## src/rtl/sub_serial_pkg.sv

```systemverilog
// sub_serial_pkg: shared state encoding, default sizes and counter-width helper
package sub_serial_pkg;
  typedef enum logic [1:0] {IDLE = 2'd0, RUN = 2'd1, DONE = 2'd2} state_t;
  localparam int DEF_WIDTH = 32;
  localparam int DEF_BITS_PER_CYCLE = 1;
  function automatic int cnt_width(input int n);
    return $clog2(n) + 1;
  endfunction
endpackage

```

## src/rtl/full_adder_cell.sv

```systemverilog
// full_adder_cell: 1-bit XOR+MUX full adder used in the serial subtractor chain
module full_adder_cell (
  input  logic a,
  input  logic b,
  input  logic cin,
  output logic s,
  output logic cout
);
  logic axc;
  assign axc = a ^ cin;
  assign cout = axc ? b : a;
  assign s = axc ^ b;
endmodule

```

## src/rtl/sub_int32_serial.sv

```systemverilog
// sub_int32_serial: bit-serial A - B (A + ~B + 1), BITS_PER_CYCLE bits per clock
// Define SUB_INT32_SERIAL_FLAGS_EN to add the borrow and ovf outputs.
module sub_int32_serial
  import sub_serial_pkg::*;
#(
  parameter int WIDTH = DEF_WIDTH,
  parameter int BITS_PER_CYCLE = DEF_BITS_PER_CYCLE
) (
  input  logic             clk,
  input  logic             rst_n,
  input  logic             in_valid,
  output logic             in_ready,
  input  logic [WIDTH-1:0] a,
  input  logic [WIDTH-1:0] b,
  output logic             out_valid,
  input  logic             out_ready,
  output logic [WIDTH-1:0] diff
`ifdef SUB_INT32_SERIAL_FLAGS_EN
  ,
  output logic             borrow,
  output logic             ovf
`endif
);
  localparam int N = WIDTH / BITS_PER_CYCLE;
  localparam int CW = cnt_width(N);
  state_t state, nxt;
  logic [WIDTH-1:0] a_sh, b_sh;
  logic [CW-1:0] cnt;
  logic carry, accept, last;
  logic [BITS_PER_CYCLE:0] c;
  logic [BITS_PER_CYCLE-1:0] s;
  assign c[0] = carry;
  for (genvar i = 0; i < BITS_PER_CYCLE; i++) begin : g_cell
    full_adder_cell u_cell (.a(a_sh[i]), .b(b_sh[i]), .cin(c[i]), .s(s[i]), .cout(c[i+1]));
  end
  // the unused encoding behaves as IDLE
  assign in_ready = state != RUN && state != DONE;
  assign out_valid = state == DONE;
  assign accept = in_valid && in_ready;
  assign last = state == RUN && cnt == CW'(N - 1);
  always_comb begin
    nxt = IDLE;
    if (state == RUN) nxt = last ? DONE : RUN;
    else if (state == DONE) nxt = out_ready ? IDLE : DONE;
    else nxt = accept ? RUN : IDLE;
  end
  always_ff @(posedge clk or negedge rst_n) begin
    if (!rst_n) begin
      state <= IDLE;
      a_sh <= '0;
      b_sh <= '0;
      cnt <= '0;
      carry <= 1'b1;
      diff <= '0;
    end else begin
      state <= nxt;
      if (accept) begin
        a_sh <= a;
        b_sh <= ~b;
        carry <= 1'b1;
        cnt <= '0;
        diff <= '0;
      end else if (state == RUN) begin
        a_sh <= a_sh >> BITS_PER_CYCLE;
        b_sh <= b_sh >> BITS_PER_CYCLE;
        carry <= c[BITS_PER_CYCLE];
        cnt <= cnt + 1'b1;
        diff <= {s, diff[WIDTH-1:BITS_PER_CYCLE]};
      end
    end
  end
`ifdef SUB_INT32_SERIAL_FLAGS_EN
  always_ff @(posedge clk or negedge rst_n) begin
    if (!rst_n) begin
      borrow <= 1'b0;
      ovf <= 1'b0;
    end else if (accept) begin
      borrow <= 1'b0;
      ovf <= 1'b0;
    end else if (last) begin
      borrow <= ~c[BITS_PER_CYCLE];
      ovf <= c[BITS_PER_CYCLE] ^ c[BITS_PER_CYCLE-1];
    end
  end
`endif
endmodule

```

## config.mk

```make
export PLATFORM = ihp-sg13g2
export DESIGN_NAME = sub_int32_serial
export DESIGN_NICKNAME = d
export VERILOG_FILES = /design/src/rtl/sub_serial_pkg.sv /design/src/rtl/full_adder_cell.sv /design/src/rtl/sub_int32_serial.sv
export SDC_FILE = /design/constraint.sdc
export NUM_CORES = 1
export LEC_CHECK = 0
export BUFFER_PORTS_ARGS = -buffer_cell sg13g2_buf_4
export CELL_PAD_IN_SITES_DETAIL_PLACEMENT = 1
export CELL_PAD_IN_SITES_GLOBAL_PLACEMENT = 2
export CORE_MARGIN = 22
export CORE_UTILIZATION = 37
export DETAILED_ROUTE_END_ITERATION = 12
export GPL_TIMING_DRIVEN = 0
export HOLD_SLACK_MARGIN = 0.15
export MAX_ROUTING_LAYER = Metal4
export PLACE_DENSITY_LB_ADDON = 0.1
export SYNTH_ARGS = -nofsm -noshare
export SYNTH_HDL_FRONTEND = slang
export SYNTH_HIERARCHICAL = 1
export SYNTH_SLANG_ARGS = --single-unit
export TNS_END_PERCENT = 10
```

## constraint.sdc

```tcl
create_clock -name clk -period 1.15 [get_ports clk]
set_input_delay 0.0575 -clock clk [delete_from_list [all_inputs] [get_ports clk]]
set_output_delay 0.0575 -clock clk [all_outputs]
set_load 0.05 [all_outputs]
```

==> metrics, run 1 <==
P per Cell Area=approximately 1200 nW/µm²; CP arrival=roughly 1.3 ns; Overall Global Routing Usage=0.09874; crit path max fanout=8; n_taps=0; CTS tree=done; type of the worst min-delay path=flop to flop; kind of start point of the critical path=flop; total of max-cap violations=0; number of global-route vias before repair=about 4700; Antenna Cells=0; Pwr Total=approximately 15 mW; Metal4 WL=just over 90 µm; Min Clock Period, post-route=roughly 1.1 ns; 1st-pass router iterations=4; Peak VDD IR=between 10000 and 15000 µV; Skew-Pair Late Insertion Delay=approximately 0.30 ns; Starting Density=0.3793; crit path kind=flop to flop; final wirelength=19680 µm; antenna-violating nets left=0; Post-Syn Nets=536; Die Y-Extent=just under 200 µm; Rel. slew slack=0.9021; unique cell type count in the Yosys netlist=22; IO buf count=a little over 100; Util after Layout=0.5604; filler cell count in the final layout=around 1400; max layer used=Metal4; routability cong.=~0.67; Fmax achieved=between 900 and 1000 MHz; Post-Syn Instances=between 400 and 500; pin count of the biggest net entering global routing=17; final net count=778; vias per cell=5.666; Clock transition at path regs=0.03 ns; #FFs+latches synth=~110; first-pass GRT wire length=roughly 31000 µm; CP Capture Type=flop; Synth Warn #=4; clock skew=about 0.0033 ns; Lkg Pwr=around 670 nW; initial antenna violation count=0; Worst Path Required=between 1 and 1.5 ns; wl on Metal2=about 11000 µm; via count=about 4100; status=complete, but fails checks; Ports=roughly 100; Metal3 Wirelength=about 8800 µm; Die ar.=between 30000 and 40000 µm²; Hold Violations, Final=0; Sink Count=~110; share of cells above drive strength 1=0.2448; Die W=194.9 µm; cell row count=39; Setup Viol. Count Final=0; mean post-synth cell area=18.01 µm²; Finished Layout Cells=between 700 and 800; gr ovfl total=0; Clock Tree Buf Depth=2; Seq/Total Area, Yosys=0.6104; Clk Tree Root Cell=buf_8; max-fanout violation count=1; H-tree Lvls=4; placed cell count=618; core area=between 20000 and 25000 µm²; final slew viol count=0; DRC viols=0; WL/cell=27.52 µm; area grow syn2layout=47.75%; crit share post-route=0.9417; Initial DRC Count=roughly 130; Fin Hold WS=0.2890 ns; DPL Wire Length=14770 µm; failing checks=max-fanout violations; Mapped Area=between 8000 and 9000 µm²; Worst Tran Pin Value=0.2454 ns; Num CTS Buffers=17
-- repair_timing --
action,4_1_cts,5_1_grt
setup buffers,3,5
resized for setup,44,18
pin swaps,1,6
endpoints found under the setup margin,88,89
hold buffers,67,0
endpoints found under the hold margin,67,0
-- path summary, 6_finish.rpt --
check / from / endpoint / slack, ns / cells after the start
setup reg to reg: state[1] / a_sh[15] / 0.07 / 9
hold reg to reg: a_sh[1] / a_sh[1] / 0.29 / 2
hold / removal: a_sh[1] / a_sh[1] / 0.29 / 2
setup / recovery: state[1] / a_sh[15] / 0.07 / 9
max in group asynchronous: rst_n / a_sh[27] / 0.08 / 5
min in group asynchronous: rst_n / cnt[4] / 0.50 / 3
-- cells by family after synthesis --
group                  after synthesis  synth area share
AND/OR/NAND/NOR                    151            0.1419
AO/OA/AOI/OAI                      138            0.1695
flip-flops                         105            0.6104
buffers and inverters               70           0.07127
XOR/XNOR                             4          0.006890
-- synthesized netlist by cell type, drive strengths merged --
cell type / count / share of area
a21o: 32 / 0.048
a21oi: 3 / 0.0039
a22oi: 31 / 0.040
and2: 1 / 0.0011
and3: 1 / 0.0015
buf: 35 / 0.049
dfrbpq: 105 / 0.61
inv: 35 / 0.023
nand2: 97 / 0.084
nand2b: 2 / 0.0034
nand3: 38 / 0.041
nand4: 1 / 0.0013
nor2: 8 / 0.0069
nor2b: 1 / 0.0011
nor3: 2 / 0.0022
o21ai: 72 / 0.078
xnor2: 2 / 0.0034
xor2: 2 / 0.0034
-- sequential cells by signal (all words and copies together), names as in the netlist --
signal	flops
a_sh	32
cnt	6
state	2
b_sh	32
diff	32
carry	1
-- layout make-up --
class | count | area, µm² | share of cell area
flip-flops and latches | 105 | 5147 | 0.4134
repair buffers | 224 | 3172 | 0.2547
multi-input cells | 293 | 2691 | 0.2161
clock buffers | 17 | 749.3 | 0.06018
plain buffers | 34 | 464.5 | 0.03730
inverters | 35 | 190.5 | 0.01530
clock inverters | 7 | 38.10 | 0.003060
-- cells in the final DEF, fill, tap and decap left out --
master	Yosys	routed
dlygate4sd3_1	0	67
nand3_1	38	38
buf_16	0	18
xor2_1	2	2
a21o_1	32	32
dfrbpq_1	105	103
buf_4	7	114
buf_2	13	22
nand4_1	1	1
dfrbpq_2	0	2
and3_1	1	1
nor2_2	0	1
nand2b_2	2	2
inv_1	35	42
buf_8	5	14
a21oi_1	2	2
nor2_1	8	7
xnor2_1	2	2
buf_1	10	40
nor3_1	2	2
and2_1	1	1
nor2b_2	0	1
a22oi_1	31	31
o21ai_1	72	72
a21oi_2	1	1
nand2_1	97	97
-- layer usage --
layer / global-route usage / vias up
Metal1: - / 2160
Metal2: 0.1740 / 1879
Metal3: 0.1168 / 12
Metal4: 0 / 0
Metal5: - / -
-- critical path, stage by stage, from the launching register on --
cell	delay, ns
dfrbpq_2	0.19
nand2b_2	0.12
buf_8	0.08
buf_8	0.08
and3_1	0.09
buf_8	0.09
buf_8	0.07
buf_4	0.09
a22oi_1	0.10
nand2_1	0.06
-- power by group --
group | switching [mW] | internal [mW]
registers | 0.596 | 7.11
clock network | 1.08 | 2.10
logic | 2.25 | 1.94
-- through the flow --
stage                     area (µm²)  worst slack, ns  setup TNS, ns
final                          12450          0.06706              0
after global routing           12450        -0.001927      -0.001927
after CTS                      12390         -0.05681       -0.05681
after detailed placement       10250          -0.2015         -7.832
after global placement          9894           0.1268              0
after floorplan                 8428           0.2468              0
Power figures use the tool's default switching activity.
==> inputs of run 2 (changes only) <==
--- a/config.mk
+++ b/config.mk
@@ -10,6 +10,7 @@
 export CELL_PAD_IN_SITES_GLOBAL_PLACEMENT = 2
 export CORE_MARGIN = 22
 export CORE_UTILIZATION = 37
+export CTS_BUF_LIST = sg13g2_buf_8
 export DETAILED_ROUTE_END_ITERATION = 12
 export GPL_TIMING_DRIVEN = 0
 export HOLD_SLACK_MARGIN = 0.15
==> run 2 against run 1 <==
Net effect: the run still ends with max-fanout violations unresolved; sequential share of layout area grew 1.3 points; cell area is 3.0% lower; non-clock buffer count down 2; sequential cell count did not move; count of clock-buffer cells in the layout stayed put; sequential power hardly changed; combinational power hardly changed; worst hold slack got worse by 0.12 ns; core utilization down 1.7 points; first-iteration DRC count up 11%; maximum frequency fell by 0.80%; critical endpoint is now b_sh[25]; largest power group unchanged.
==> metrics, run 2 (synthesized netlist as in run 1, its figures left out) <==
status=complete, but fails checks (unchanged); failing checks=max-fanout violations (unchanged); number of global-route vias before repair=4633 (was 4661); reg-to-reg slack, setup=0.06 ns (was 0.07 ns); Flop pwr share=0.553 (was 0.511); area grow syn2layout=43.34% (was 47.75%); DPL Wire Length=14770 µm (unchanged); grt Metal3 use=0.1157 (was 0.1168); Die ar.=38000 µm² (unchanged); Lkg Pwr=678.4 nW (was 667.7 nW); Logic pwr share=0.303 (was 0.278); crit share post-route=0.9492 (was 0.9417); CP Capture Type=flop (unchanged); Pint=10.17 mW (was 11.15 mW); Min Clock Period, post-route=1.092 ns (was 1.083 ns); CP arrival=1.20 ns (was 1.26 ns); WL/cell=27.50 µm (was 27.52 µm); Antenna Cells=0 (unchanged); via count=4040 (was 4051); Initial DRC Count=147 (was 132); Max stage delay on crit path=0.19 ns (about the same); cell row count=39 (unchanged); Clk Tree Root Cell=buf_8 (unchanged); H-tree Lvls=4 (unchanged); antenna-violating nets left=0 (unchanged); DRC viols=0 (unchanged); Ports=102 (unchanged); RSZ-0062 raised after global routing=true; kind of start point of the critical path=flop (unchanged); Hold Violations, Final=0 (unchanged); Pwr Total=13.92 mW (was 15.07 mW); commonest non-fill, non-tap cell in the layout=buf_4 (unchanged); Clock Tree Buf Depth=2 (unchanged); CTS tree=done (unchanged); P per Cell Area=1152 nW/µm² (was 1211 nW/µm²); filler cell count in the final layout=1402 (was 1375); vias per cell=5.666 (about the same); core area=22220 µm² (unchanged); Die W=194.9 µm (unchanged); initial antenna violation count=0 (unchanged); final net count=776 (was 778); gr ovfl total=0 (unchanged); crit path max fanout=8 (unchanged); pin count of the biggest net entering global routing=17 (unchanged); final slew viol count=0 (unchanged); share of cells above drive strength 1=0.2412 (was 0.2448); Sink Count=105 (unchanged); Overall Global Routing Usage=0.09825 (was 0.09874); Setup Viol. Count Final=0 (unchanged); Rel. slew slack=0.9011 (was 0.9021); clock power share=0.144 (was 0.211); clock skew=0.002204 ns (was 0.003324 ns); crit path kind=flop to flop (unchanged); Peak VDD IR=17600 µV (was 12110 µV); Skew-Pair Late Insertion Delay=0.23 ns (was 0.30 ns); first-pass GRT wire length=31180 µm (was 31410 µm); Worst Path Required=1.26 ns (was 1.33 ns); Metal2 usage=0.1738 (was 0.1740); total of max-cap violations=0 (unchanged); Fin Hold WS=0.1710 ns (was 0.2890 ns); IO buf count=101 (unchanged); CP cell instances=nand2b_2 -> a21oi_2 -> buf_4 -> buf_2 -> buf_1 -> a21o_1 (was nand2b_2 -> buf_8 -> buf_8 -> and3_1 -> buf_8 -> buf_8 -> buf_4 -> a22oi_1 -> nand2_1); 1st-pass router iterations=5 (was 4); switching part of the total=0.2695 (was 0.2602); slowest CP cell=dfrbpq_2 (unchanged); largest registers=a_sh (32), b_sh (32), diff (32) (unchanged); final wirelength=19610 µm (was 19680 µm); Metal4 usage=0 (unchanged); Num CTS Buffers=17 (unchanged); routability cong.=0.6659 (unchanged); busiest grt layer=Metal2 (unchanged); Worst Tran Pin Value=0.2479 ns (was 0.2454 ns); Clock transition at path regs=0.03 ns (about the same); type of the worst min-delay path=primary input to flop (was flop to flop); leading cell types in the layout, fill and taps excluded=buf_4, dfrbpq_1, nand2_1, o21ai_1, dlygate4sd3_1 (unchanged); max-fanout violation count=1 (unchanged); Starting Density=0.3793 (unchanged); Die Y-Extent=194.9 µm (unchanged); n_taps=0 (unchanged); Fmax achieved=916.1 MHz (was 923.4 MHz); Net Sw Power=3.751 mW (was 3.923 mW)
run 2: changes by cell type in the layout (fill, tap and decap cells not counted), sizes merged:
cell | previous run | this run
dlygate4sd3 | 67 | 65
run 2: cell type report:
cell class | instances | area, µm² | area share
Sequential cell | 105 | 5147 | 0.4261
Timing Repair Buffer | 222 | 3166 | 0.2621
Multi-Input combinational cell | 293 | 2691 | 0.2227
Buffer | 34 | 446.3 | 0.03695
Clock buffer | 17 | 401.0 | 0.03319
Inverter | 35 | 190.5 | 0.01577
Clock inverter | 7 | 38.10 | 0.003154
run 2: metal layers:
metal | up-vias | wire, µm
Metal1 | 2150 | -
Metal2 | 1880 | 10790
Metal3 | 10 | 8779
Metal4 | 0 | 34
Metal5 | - | 0
run 2: worst paths after layout:
kind / endpoint / from / cells after the start
max reg2reg: b_sh[25] / state[0] / 6
min reg2reg: a_sh[2] / a_sh[2] / 2
max: b_sh[25] / state[0] / 6
min in group asynchronous: cnt[4] / rst_n / 2
min: a_sh[4] / in_valid / 5
max in group asynchronous: b_sh[3] / rst_n / 4
run 2: power by group through the flow:
stage,Clock (mW),Combinational [mW],Sequential [mW]
final,2.00,4.21,7.70
after global routing,2.18,4.63,7.84
after CTS,2.06,4.09,7.71
after detailed placement,0,3.82,7.76
after global placement,0,3.59,7.71
after floorplan,0,1.74,8.30
run 2: timing repair:
action,4_1_cts,5_1_grt
setup buffers,1,6
endpoints found under the setup margin,87,87
pin swaps,0,7
hold endpoints to repair,65,0
hold buffers,65,0
resized for setup,33,20
run 2: metrics by stage:
stage / worst slack [ns] / std cells / utilization / TNS, ns / area, µm²
4_1_cts: -0.06081 / 708 / 0.5345 / -0.06588 / 11880
5_1_grt: -0.01485 / 713 / 0.5437 / -0.05079 / 12080
2_1_floorplan: 0.2468 / 468 / - / 0 / 8428
3_3_place_gp: 0.1268 / 569 / 0.4453 / 0 / 9894
3_5_place_dp: -0.2015 / 618 / 0.4613 / -7.832 / 10250
6_report: 0.05837 / 713 / 0.5437 / 0 / 12080
run 2: worst max-delay path: cells and delay by family (launching register included):
kind	cells	cell delay, ns
compound gates	2	0.25
simple gates	1	0.14
flops	1	0.19
buf+inv	3	0.39
